--- src/rtl/thiele_pyexec_pkg.sv ---
// Shared types and constants for the PYEXEC host bridge.
// State encoding, failure reason codes and default magic codes live here.
package thiele_pyexec_pkg;

  typedef enum logic [1:0] {
    ST_IDLE = 2'd0,
    ST_REQ  = 2'd1,
    ST_ACK  = 2'd2,
    ST_GAP  = 2'd3
  } state_t;

  localparam logic [2:0] FR_NONE            = 3'd0;
  localparam logic [2:0] FR_NONZERO_RC      = 3'd1;
  localparam logic [2:0] FR_ZERO_DIGEST     = 3'd2;
  localparam logic [2:0] FR_DIGEST_MISMATCH = 3'd3;
  localparam logic [2:0] FR_TIMEOUT         = 3'd4;

  localparam logic [31:0] DIGEST_CODE_DEFAULT = 32'h0000_0005;
  localparam logic [31:0] TIMEOUT_RC_DEFAULT  = 32'hFFFF_FFFF;

endpackage

--- src/rtl/pyexec_result_checker.sv ---
// Judges each completed host call: captures the first digest and records
// the first failure seen (sticky until reset).
module pyexec_result_checker
  import thiele_pyexec_pkg::*;
#(
  parameter logic [31:0] DIGEST_CODE = DIGEST_CODE_DEFAULT
) (
  input  logic        clk,
  input  logic        rst_n,
  input  logic        i_check,
  input  logic        i_timeout,
  input  logic [31:0] i_code,
  input  logic [31:0] i_rc,
  output logic        o_digest_valid,
  output logic [31:0] o_digest_value,
  output logic        o_fail,
  output logic [2:0]  o_fail_reason
);

  logic        r_digest_valid;
  logic [31:0] r_digest_value;
  logic        r_fail;
  logic [2:0]  r_fail_reason;
  logic        w_is_digest;
  logic        w_capture;
  logic [2:0]  w_reason;

  assign w_is_digest = (i_code == DIGEST_CODE);
  assign w_capture   = i_check && w_is_digest && (i_rc != 32'd0) && !r_digest_valid;

  always_comb begin
    w_reason = FR_NONE;
    if (i_timeout) begin
      w_reason = FR_TIMEOUT;
    end else if (i_check) begin
      if (!w_is_digest && (i_rc != 32'd0)) begin
        w_reason = FR_NONZERO_RC;
      end else if (w_is_digest && (i_rc == 32'd0)) begin
        w_reason = FR_ZERO_DIGEST;
      end else if (w_is_digest && r_digest_valid && (i_rc != r_digest_value)) begin
        w_reason = FR_DIGEST_MISMATCH;
      end
    end
  end

  always_ff @(posedge clk or negedge rst_n) begin
    if (!rst_n) begin
      r_digest_valid <= 1'b0;
      r_digest_value <= 32'd0;
      r_fail         <= 1'b0;
      r_fail_reason  <= FR_NONE;
    end else begin
      if (w_capture) begin
        r_digest_valid <= 1'b1;
        r_digest_value <= i_rc;
      end
      // Only the first failure is recorded; later ones leave the reason alone.
      if (!r_fail && (w_reason != FR_NONE)) begin
        r_fail        <= 1'b1;
        r_fail_reason <= w_reason;
      end
    end
  end

  assign o_digest_valid = r_digest_valid;
  assign o_digest_value = r_digest_value;
  assign o_fail         = r_fail;
  assign o_fail_reason  = r_fail_reason;

endmodule

--- src/rtl/pyexec_host_bridge.sv ---
// Bridges CPU PYEXEC requests to a host mailbox with timeout, single-cycle
// ack back to the CPU and hardware result checking.
module pyexec_host_bridge
  import thiele_pyexec_pkg::*;
#(
  parameter int unsigned TIMEOUT_CYCLES = 4096,
  parameter logic [31:0] DIGEST_CODE    = DIGEST_CODE_DEFAULT,
  parameter logic [31:0] TIMEOUT_RC     = TIMEOUT_RC_DEFAULT
) (
  input  logic        clk,
  input  logic        rst_n,
  input  logic        py_req,
  input  logic [31:0] py_code_addr,
  output logic        py_ack,
  output logic [31:0] py_result,
  output logic        host_req,
  output logic [31:0] host_code,
  input  logic        host_ack,
  input  logic [31:0] host_rc,
  output logic        busy,
  output logic        digest_valid,
  output logic [31:0] digest_value,
  output logic        fail,
  output logic [2:0]  fail_reason,
  output logic [15:0] call_count
);

  localparam logic [15:0] TIMER_LAST = 16'(TIMEOUT_CYCLES - 1);

  state_t      r_state;
  state_t      w_state_next;
  logic [15:0] r_timer;
  logic [31:0] r_host_code;
  logic [31:0] r_py_result;
  logic [15:0] r_call_count;
  logic        w_check;
  logic        w_timeout;

  always_comb begin
    w_state_next = r_state;
    w_check      = 1'b0;
    w_timeout    = 1'b0;
    case (r_state)
      ST_IDLE: if (py_req) w_state_next = ST_REQ;
      ST_REQ: begin
        // A host ack arriving on the expiry cycle still counts as a real answer.
        if (host_ack) begin
          w_check      = 1'b1;
          w_state_next = ST_ACK;
        end else if (r_timer == TIMER_LAST) begin
          w_timeout    = 1'b1;
          w_state_next = ST_ACK;
        end
      end
      ST_ACK:  w_state_next = ST_GAP;
      ST_GAP:  w_state_next = ST_IDLE;
      default: w_state_next = ST_IDLE;
    endcase
  end

  always_ff @(posedge clk or negedge rst_n) begin
    if (!rst_n) begin
      r_state      <= ST_IDLE;
      r_timer      <= 16'd0;
      r_host_code  <= 32'd0;
      r_py_result  <= 32'd0;
      r_call_count <= 16'd0;
    end else begin
      r_state <= w_state_next;
      if ((r_state == ST_IDLE) && py_req) begin
        r_host_code <= py_code_addr;
        r_timer     <= 16'd0;
      end
      if ((r_state == ST_REQ) && !w_check && !w_timeout) begin
        r_timer <= r_timer + 16'd1;
      end
      if (w_check) begin
        r_py_result <= host_rc;
      end else if (w_timeout) begin
        r_py_result <= TIMEOUT_RC;
      end
      if ((r_state == ST_ACK) && (r_call_count != 16'hFFFF)) begin
        r_call_count <= r_call_count + 16'd1;
      end
    end
  end

  pyexec_result_checker #(
    .DIGEST_CODE(DIGEST_CODE)
  ) u_checker (
    .clk           (clk),
    .rst_n         (rst_n),
    .i_check       (w_check),
    .i_timeout     (w_timeout),
    .i_code        (r_host_code),
    .i_rc          (host_rc),
    .o_digest_valid(digest_valid),
    .o_digest_value(digest_value),
    .o_fail        (fail),
    .o_fail_reason (fail_reason)
  );

  assign py_ack     = (r_state == ST_ACK);
  assign host_req   = (r_state == ST_REQ);
  assign busy       = (r_state != ST_IDLE);
  assign host_code  = r_host_code;
  assign py_result  = r_py_result;
  assign call_count = r_call_count;

endmodule
--- config.mk ---
export PLATFORM = ihp-sg13g2
export DESIGN_NAME = pyexec_host_bridge
export DESIGN_NICKNAME = d
export VERILOG_FILES = /design/src/rtl/thiele_pyexec_pkg.sv /design/src/rtl/pyexec_result_checker.sv /design/src/rtl/pyexec_host_bridge.sv
export SDC_FILE = /design/constraint.sdc
export NUM_CORES = 1
export LEC_CHECK = 0
export BUFFER_PORTS_ARGS = -buffer_cell sg13g2_buf_2
export CAP_MARGIN = 20
export CORE_UTILIZATION = 57
export DETAILED_ROUTE_END_ITERATION = 8
export PLACE_DENSITY = 0.87
export SYNTH_ARGS = -nofsm -noshare
export SYNTH_HDL_FRONTEND = slang
export SYNTH_HIERARCHICAL = 1
export SYNTH_SLANG_ARGS = --single-unit
--- constraint.sdc ---
create_clock -name clk -period 2.9 [get_ports clk]
set_input_delay 0.29 -clock clk [delete_from_list [all_inputs] [get_ports clk]]
set_output_delay 0.29 -clock clk [all_outputs]
set_load 0.01 [all_outputs]
==> impl_metrics.csv, run 1 <==
group,metric,value,unit
synthesis,synth_common_cells,"135 x dfrbpq_1, 67 x mux2_1, 52 x inv_1",
worst_setup_path,reg2reg_slack,0.91,ns
sta,slew_viol_final,0,
sta,max_slew.worst_pin.slew,0.471,ns
die,start_util,58.4,%
sta,skew,0.00799,ns
pwr,clkPwrFrac,32.9,%
worst_setup_path,cp.buffers_inverters,3,
final_layout,finalNetCount,911,
synthesis,synth.cell_area,11600,µm²
clocking,h-tree-depth,5,
worst_setup_path,crit_top_cell,"buf_1",
pwr,internal-power,5460,µW
synthesis,ys_seq_area_share,56.8,%
worst_setup_path,worstReg2RegStart,"r_state[1]",
place,gp_congestion,0.596,
die,tapCellCount,0,
sta,maxSlewHeadroom,81.2,%
final_layout,antennaDiodeCount,0,
synthesis,synthFlopType,"dfrbpq_1",
grt,grt-ovfl-total,0,
sta,setup_viol,0,
final_layout,final_util,75.1,%
sta,drv_fanout,1,
grt,grt_max_degree,17,
worst_setup_path,cp.required,3.14,ns
clocking,post_cts_resized,0,
die,rows,37,
clocking,numCtsBuffers,49,
synthesis,synth.area.top_cells,"dfrbpq_1 57%, mux2_1 10%, xnor2_1 4.7%",
die,io_pins,188,
worst_setup_path,start_kind,"register",
worst_setup_path,worst_ep_arrival_time,2.23,ns
drt,drc,0,
final_layout,drive_gt1_share,29.7,%
grt,grt_pass1_vias,5540,
synthesis,synth.top_cell.area_share,56.8,%
final_layout,instances_no_fill,848,
place,place_hpwl,20100,µm
worst_setup_path,cp_top_family,"simple AND/OR/NAND/NOR gates",
synthesis,yosysMostFrequentCell,"dfrbpq_1",
worst_setup_path,rr_endpoint,"u_checker/o_digest_value[24]",
grt,globalRouteTotalUtil,11.0,%
drt,via_count,5489,
outcome,status,"finished with violations",
clocking,root_buffer,"buf_8",
worst_setup_path,crit_path_top_delay_cell,"nor2_1",
sta,rsz0062_at_grt,"false",
final_layout,regArea,6610,µm²
outcome,failed_checks,"max-fanout violations",
worst_setup_path,crit_path_end_kind,"register",
final_layout,multiInputGateArea,4510,µm²
sta,timing.hold.ws,0.116,ns
drt,drtIter0Drc,366,
die,die_w,178,µm
synthesis,ys_types,34,
pwr,power.density,469,nW/µm²
drt,viasPerCell,6.47,
flow_run,maxCapViolations,0,
synthesis,yosysTopAreaCell,"dfrbpq_1",
pwr,p_sw_share,22.1,%
sta,finalCritPeriodShare,68.6,%
grt,antenna_found_initial,0,
die,core_area,19900,µm²
final_layout,fillers,772,
drt,finalWirelength,26100,µm
hold_path,min_from,"py_code_addr[21]",
final_layout,area_delta_synth_final,28.6,%
clocking,clk_latency,0.36,ns
clocking,clock_path_buffers,3,
synthesis,yosys_warnings,4,
clocking,cts.sinks,135,
place,port_buffers,187,
pwr,ir_drop,16.3,mV
clocking,cts_setup_buffers,0,
sta,min_period,1.99,ns
sta,finalSetupTns,0,ns
synthesis,synth_nets,649,
sta,fmax,502,MHz
worst_setup_path,worstPathCellList,"nand2b_1 -> nor2_1 -> inv_1 -> nor3_2 -> buf_1 -> buf_1 -> mux2_1",
worst_setup_path,rr_worst_depth,7,
drt,avgRoutedWirePerCell,30.7,µm
drt,ant_nets,0,
clocking,tritoncts,"done",
pwr,p_switching,1550,µW
pwr,comb_power_share,17.5,%
sta,finalHoldViolations,0,
pwr,p_leak,0.443,µW
worst_setup_path,cp_max_fo,8,
place,dp.cells,792,
worst_setup_path,criticalPathCategory,"reg2reg",
synthesis,ys_ff_latch,135,
pwr,seqPwrFrac,49.5,%
grt,grt_pass1_wl,39800,µm
drt,drt-pass1-iter-count,5,
synthesis,syn_inst,581,
hold_path,min_path_cells,2,
die,fp.dieH,178,µm
worst_setup_path,slowest_delay,0.34,ns
clocking,holdBufCountCts,0,
clocking,clkTransAtPathRegs,0.02,ns
hold_path,hold_path.class,"in2reg",
die,die_area,31700,µm²
synthesis,synth.avg_cell_area,20.0,µm²
hold_path,hold_end,"host_code[21]",
## metal layers
layer   up-vias  track usage, %  routed length (µm)
Metal5        -               0                   3
Metal4        2           0.271                1140
Metal3      192            17.0               11700
Metal2     2588            28.1               13200
Metal1     2707               -                   -
## layout by cell type (no fill, tap or decap), drive strengths merged
cell | Yosys | layout
or2 | 4 | 4
nor3 | 12 | 12
o21ai | 9 | 9
or4 | 3 | 3
and2 | 6 | 6
a22oi | 36 | 36
nand2b | 8 | 8
and3 | 2 | 2
nand2 | 20 | 20
inv | 52 | 59
dfrbpq | 135 | 135
buf | 22 | 282
a21o | 9 | 9
nor4 | 26 | 26
xnor2 | 38 | 38
nor2b | 3 | 3
nor2 | 50 | 50
and4 | 6 | 6
nand4 | 21 | 21
or3 | 4 | 4
xor2 | 7 | 7
a221oi | 6 | 6
mux2 | 69 | 69
a21oi | 16 | 16
nand3 | 17 | 17
## cell families (layout without fill, tap and decap cells)
group | after synthesis | in the layout | synth area share (%)
flops | 135 | 135 | 56.8
compound gates | 76 | 76 | 7.08
xor+xnor | 45 | 45 | 5.61
buf+inv | 74 | 341 | 4.49
mux | 69 | 69 | 10.8
simple gates | 182 | 182 | 15.2
## how the worst max path moves through the flow
stage	startpoint	cells past startpoint	end
2_1_floorplan	host_ack	8	u_checker/o_digest_value[0]
3_3_place_gp	host_ack	8	u_checker/o_digest_value[14]
3_5_place_dp	host_ack	8	u_checker/o_digest_value[0]
4_1_cts	r_state[1]	7	u_checker/o_digest_value[24]
5_1_grt	r_state[1]	7	u_checker/o_digest_value[24]
6_report	r_state[1]	7	u_checker/o_digest_value[24]
## layout make-up
cell class                      count  area share [%]
Timing Repair Buffer              233            13.6
Sequential cell                   135            44.2
Inverter                           52            1.89
Multi-Input combinational cell    372            30.1
Clock inverter                      7           0.254
Clock buffer                       49            10.0
## power groups by stage
| stage | Clock, µW | Sequential, µW | Combinational (µW) |
|---|---|---|---|
| 6_report | 2310 | 3480 | 1230 |
| 5_1_grt | 2430 | 3530 | 1340 |
| 4_1_cts | 2330 | 3480 | 1240 |
| 3_5_place_dp | 0 | 3500 | 1230 |
| 3_3_place_gp | 0 | 3460 | 1190 |
| 2_1_floorplan | 0 | 3520 | 542 |
## worst register-to-register path, stage by stage, from the launching register on
cell	delay [ns]
dfrbpq_1	0.19
nand2b_1	0.18
nor2_1	0.34
inv_1	0.15
nor3_2	0.25
buf_1	0.27
buf_1	0.26
mux2_1	0.22
## metrics by stage
step	power (µW)	cell area [µm²]	setup slack, ns
after floorplan	4070	11600	1.37
after global placement	4650	13400	1.01
after detailed placement	4720	13400	0.876
after CTS	7050	15000	0.898
after global routing	7300	15000	0.703
final	7020	15000	0.909
## state kept, by name, summed over array words and instances (netlist names)
signal and count:
call_count 16, host_code 32, py_result 32, r_state 2, r_timer 16, u_checker/o_digest_valid 1
u_checker/o_digest_value 32, u_checker/o_fail 1, u_checker/o_fail_reason 3
Power figures use the tool's default switching activity.
==> inputs of run 2 (changes only) <==
--- a/config.mk
+++ b/config.mk
@@ -7,9 +7,9 @@
 export LEC_CHECK = 0
 export BUFFER_PORTS_ARGS = -buffer_cell sg13g2_buf_2
 export CAP_MARGIN = 20
-export CORE_UTILIZATION = 57
+export CORE_UTILIZATION = 48
 export DETAILED_ROUTE_END_ITERATION = 8
-export PLACE_DENSITY = 0.87
+export PLACE_DENSITY = 0.78
 export SYNTH_ARGS = -nofsm -noshare
 export SYNTH_HDL_FRONTEND = slang
 export SYNTH_HIERARCHICAL = 1
==> constraint.sdc (replaced) <==
create_clock -name clk -period 1.8 [get_ports clk]
set_input_delay 0.18 -clock clk [delete_from_list [all_inputs] [get_ports clk]]
set_output_delay 0.18 -clock clk [all_outputs]
set_load 0.01 [all_outputs]
==> impl_metrics.csv, run 2 (synthesized netlist as in run 1, its figures left out) <==
group,metric,value,unit
sta,maxSlewHeadroom,85.0,%
sta,timing.hold.ws,0.0155,ns
place,place_hpwl,21000,µm
place,port_buffers,187,
final_layout,layout_common_cells,"193 x buf_2, 135 x dfrbpq_1, 67 x mux2_1, 59 x inv_1, 57 x buf_1",
die,start_util,49.7,%
pwr,p_leak,0.628,µW
sta,finalHoldViolations,0,
worst_setup_path,worstPathCellList,"nor4_2 -> nand4_1 -> buf_2 -> nor3_2 -> nand2_2 -> nor3_2 -> buf_1 -> buf_1 -> mux2_1",
drt,drt-pass1-iter-count,4,
final_layout,final_util,66.1,%
final_layout,drive_gt1_share,28.9,%
clocking,h-tree-depth,5,
worst_setup_path,worst_ep_arrival_time,1.91,ns
clocking,tritoncts,"done",
drt,drtIter0Drc,384,
drt,drc,0,
pwr,ir_drop,11.3,mV
sta,skew,0.00497,ns
worst_setup_path,crit_path_top_delay_cell,"buf_1",
place,place_ws,0.118,ns
die,die_area,36400,µm²
sta,setup_ws,0.139,ns
grt,busiest_layer,"Metal2",
sta,drv_fanout,1,
sta,setup_viol,0,
hold_path,hold_path.class,"in2reg",
worst_setup_path,criticalPathCategory,"reg2reg",
clocking,cts.sinks,135,
die,core_area,23400,µm²
final_layout,layout.cells.most_common,"buf_2",
worst_setup_path,cp.required,2.05,ns
sta,fmax,602,MHz
clocking,clkTransAtPathRegs,0.02,ns
worst_setup_path,cp_max_fo,6,
outcome,failed_checks,"max-fanout violations",
sta,max_slew.worst_pin.slew,0.376,ns
grt,grtUsagemetal3,16.1,%
die,tapCellCount,0,
grt,grt_max_degree,17,
outcome,status,"finished with violations",
drt,finalWirelength,27500,µm
final_layout,area_delta_synth_final,33.1,%
final_layout,finalNetCount,952,
grt,grt-ovfl-total,0,
clocking,numCtsBuffers,49,
clocking,clk_latency,0.37,ns
place,gp_congestion,0.581,
die,rows,40,
sta,slew_viol_final,0,
sta,min_period,1.66,ns
sta,rsz0062_at_grt,"false",
clocking,clock_path_buffers,3,
pwr,power.density,734,nW/µm²
clocking,root_buffer,"buf_8",
sta,finalCritPeriodShare,92.3,%
drt,ant_nets,0,
final_layout,fillers,1058,
grt,grt_pass1_wl,41900,µm
final_layout,antennaDiodeCount,0,
drt,avgRoutedWirePerCell,30.9,µm
die,fp.dieH,191,µm
drt,via_count,5581,
grt,gr-usage-metal4,0.270,%
sta,finalSetupTns,0,ns
die,die_w,191,µm
worst_setup_path,crit_path_end_kind,"register",
grt,antenna_found_initial,0,
worst_setup_path,start_kind,"register",
die,io_pins,188,
flow_run,maxCapViolations,0,
worst_setup_path,slowest_delay,0.21,ns
grt,grt_use_metal2,24.8,%
grt,grt_pass1_vias,5727,
grt,globalRouteTotalUtil,10.1,%
drt,viasPerCell,6.28,
==> run 2: critical path, delay by kind of cell (launching register included) <==
family | cells | cell delay (ns)
buffers and inverters | 3 | 0.51
AND/OR/NAND/NOR | 5 | 0.61
multiplexers | 1 | 0.20
flip-flops | 1 | 0.20
==> run 2: path summary, 6_finish.rpt <==
check                            startpoint                            to  slack, ns  depth (start not counted)
setup / recovery              host_code[27]   u_checker/o_digest_value[8]       0.14                          9
hold / removal             py_code_addr[17]                 host_code[17]       0.02                          2
setup reg to reg              host_code[27]   u_checker/o_digest_value[8]       0.14                          9
hold reg to reg               call_count[8]                 call_count[8]       0.30                          1
max in group asynchronous             rst_n  u_checker/o_digest_value[17]       1.05                          4
min in group asynchronous             rst_n                 host_code[29]       0.08                          1
==> run 2: report_power, final <==
| group | internal (µW) | switching [µW] |
|---|---|---|
| Clock | 2640 | 1080 |
| Sequential | 5180 | 433 |
| Combinational | 1020 | 1020 |
| Total | 8840 | 2530 |
==> run 2: through the flow <==
stage          cells  total power [µW]  area, µm²
3_5_place_dp     808              7630      13600
2_1_floorplan    581              6550      11600
4_1_cts          882             11400      15400
3_3_place_gp     808              7530      13600
6_report         889             11400      15500
5_1_grt          889             11800      15500
==> run 2: final cells by class <==
cell class / instances / area [µm²] / share of cell area [%]
Sequential cell: 135 / 6610 / 42.7
Clock buffer: 49 / 1500 / 9.70
Timing Repair Buffer: 274 / 2560 / 16.5
Clock inverter: 7 / 38.1 / 0.246
Multi-Input combinational cell: 372 / 4510 / 29.1
Inverter: 52 / 283 / 1.83
==> run 2: timing repair <==
action / 4_1_cts / 5_1_grt
hold buffers: 18 / 6
setup buffers: 0 / 1
setup endpoints to repair: 0 / 6
endpoints found under the hold margin: 18 / 6
resized for setup: 0 / 0
==> run 2: layer usage <==
metal   routed length (µm)  share of wire, %
Metal5                   0                 0
Metal4                 823               3.0
Metal3               12400                45
Metal2               14200                52
==> inputs of run 3 (changes only) <==
--- a/config.mk
+++ b/config.mk
@@ -7,6 +7,7 @@
 export LEC_CHECK = 0
 export BUFFER_PORTS_ARGS = -buffer_cell sg13g2_buf_2
 export CAP_MARGIN = 20
+export CORE_ASPECT_RATIO = 1.1
 export CORE_UTILIZATION = 48
 export DETAILED_ROUTE_END_ITERATION = 8
 export PLACE_DENSITY = 0.78
==> impl_metrics.csv, run 3 (synthesized netlist as in run 1, its figures left out) <==
group,metric,value,unit
drt,drt-pass1-iter-count,4,
die,start_util,49.6,%
sta,finalCritPeriodShare,91.3,%
worst_setup_path,crit_path_top_delay_cell,"dlygate4sd3_1",
clocking,root_buffer,"buf_8",
grt,grt_pass1_vias,5765,
drt,finalWirelength,28100,µm
flow_run,maxCapViolations,0,
pwr,power.density,727,nW/µm²
drt,metal3_length,12000,µm
worst_setup_path,cp_max_fo,8,
pwr,p_leak,0.623,µW
grt,antenna_found_initial,0,
outcome,status,"finished with violations",
final_layout,multiInputGateArea,4510,µm²
pwr,internal-power,8860,µW
die,rows,42,
pwr,ir_drop,9.78,mV
final_layout,drive_gt1_share,28.6,%
drt,via_count,5729,
worst_setup_path,start_kind,"input pin",
grt,globalRouteTotalUtil,10.1,%
drt,wl_metal2,15100,µm
worst_setup_path,criticalPathCategory,"in2reg",
pwr,p_sw_share,22.3,%
place,gp_congestion,0.635,
clocking,clk_latency,0.37,ns
final_layout,finalNetCount,963,
sta,maxSlewHeadroom,81.0,%
worst_setup_path,crit_start,"host_rc[5]",
die,die_w,183,µm
place,placed_cell_area,13600,µm²
pwr,clkPwrFrac,32.7,%
worst_setup_path,worst_ep_arrival_time,1.88,ns
final_layout,antennaDiodeCount,0,
die,core_area,23500,µm²
worst_setup_path,crit_top_cell,"buf_2",
sta,fmax,609,MHz
pwr,p_switching,2550,µW
sta,finalSetupTns,0,ns
sta,rsz0062_at_grt,"false",
final_layout,final_area,15700,µm²
worst_setup_path,cp.required,2.04,ns
die,fp.dieH,198,µm
clocking,tritoncts,"done",
drt,drc,0,
sta,skew,0.0185,ns
final_layout,layout.cells.most_common,"buf_2",
grt,grt-ovfl-total,0,
sta,setup_viol,0,
clocking,h-tree-depth,5,
grt,grt_pass1_wl,42000,µm
pwr,comb_power_share,18.1,%
clocking,clock_path_buffers,3,
grt,grt_max_degree,17,
clocking,clkTransAtPathRegs,0.03,ns
final_layout,area_delta_synth_final,34.8,%
sta,slew_viol_final,0,
final_layout,fillers,1032,
sta,drv_fanout,1,
hold_path,min_from,"py_code_addr[24]",
die,io_pins,188,
drt,wl_metal4,967,µm
clocking,post_cts_resized,0,
worst_setup_path,worstPathCellList,"dlygate4sd3_1 -> buf_2 -> nor4_1 -> nand4_1 -> or2_1 -> nand2_2 -> nor3_2 -> buf_2 -> buf_2 -> mux2_1",
worst_setup_path,crit_path_end_kind,"register",
drt,avgRoutedWirePerCell,31.2,µm
clocking,holdBufCountCts,27,
drt,ant_nets,0,
clocking,cts_setup_buffers,0,
pwr,seqPwrFrac,49.2,%
drt,viasPerCell,6.37,
die,die_area,36400,µm²
final_layout,layout_common_cells,"193 x buf_2, 135 x dfrbpq_1, 67 x mux2_1, 59 x inv_1, 55 x buf_1",
clocking,cts.sinks,135,
worst_setup_path,worstReg2RegStart,"host_code[22]",
final_layout,regArea,6610,µm²
hold_path,hold_path.class,"in2reg",
pwr,power,11400,µW
worst_setup_path,slowest_delay,0.37,ns
place,port_buffers,187,
outcome,failed_checks,"max-fanout violations",
drt,drtIter0Drc,279,
clocking,numCtsBuffers,49,
die,tapCellCount,0,
sta,finalHoldViolations,0,
sta,max_slew.worst_pin.slew,0.477,ns
sta,min_period,1.64,ns
place,place_hpwl,21200,µm
## run 3: final cells by class
cell class / count / share of cell area (%)
Inverter: 52 / 1.80
Multi-Input combinational cell: 372 / 28.7
Clock inverter: 7 / 0.243
Sequential cell: 135 / 42.1
Clock buffer: 49 / 9.58
Timing Repair Buffer: 285 / 17.5
## run 3: through the flow
stage	hold slack (ns)	setup slack (ns)	utilization [%]	std cells
6_report	0.0241	0.157	66.9	900
3_3_place_gp	0.279	0.233	57.7	807
5_1_grt	0.00609	0.0343	66.9	900
2_1_floorplan	0.277	0.327	-	581
4_1_cts	0.00104	0.171	66.2	890
3_5_place_dp	0.285	0.188	57.7	807
## run 3: critical path: cells and delay by family
family | cells | cell delay, ns
muxes | 1 | 0.15
buffers and inverters | 4 | 0.77
and+or+nand+nor | 5 | 0.79
## run 3: layer usage
metal	vias to the layer above	part of all wire [%]	track usage [%]
Metal1	2819	-	-
Metal2	2733	54	26.2
Metal3	177	43	15.2
Metal4	0	3.4	0.0493
Metal5	-	0	0
## run 3: power groups by stage
stage               Combinational, µW  Sequential, µW  Clock, µW
floorplan                         873            5680          0
global placement                 1970            5590          0
detailed placement               2010            5640          0
CTS                              2060            5610       3760
global route                     2250            5680       3920
finish                           2060            5610       3730
## run 3: path summary, 6_finish.rpt
kind / end / slack (ns) / depth (start not counted)
hold / removal: host_code[24] / 0.02 / 2
hold reg to reg: u_checker/o_fail_reason[2] / 0.28 / 2
max in group asynchronous: host_code[4] / 1.20 / 3
setup / recovery: u_checker/o_digest_value[18] / 0.16 / 10
setup reg to reg: u_checker/o_digest_value[18] / 0.18 / 8
min in group asynchronous: r_timer[6] / 0.22 / 2
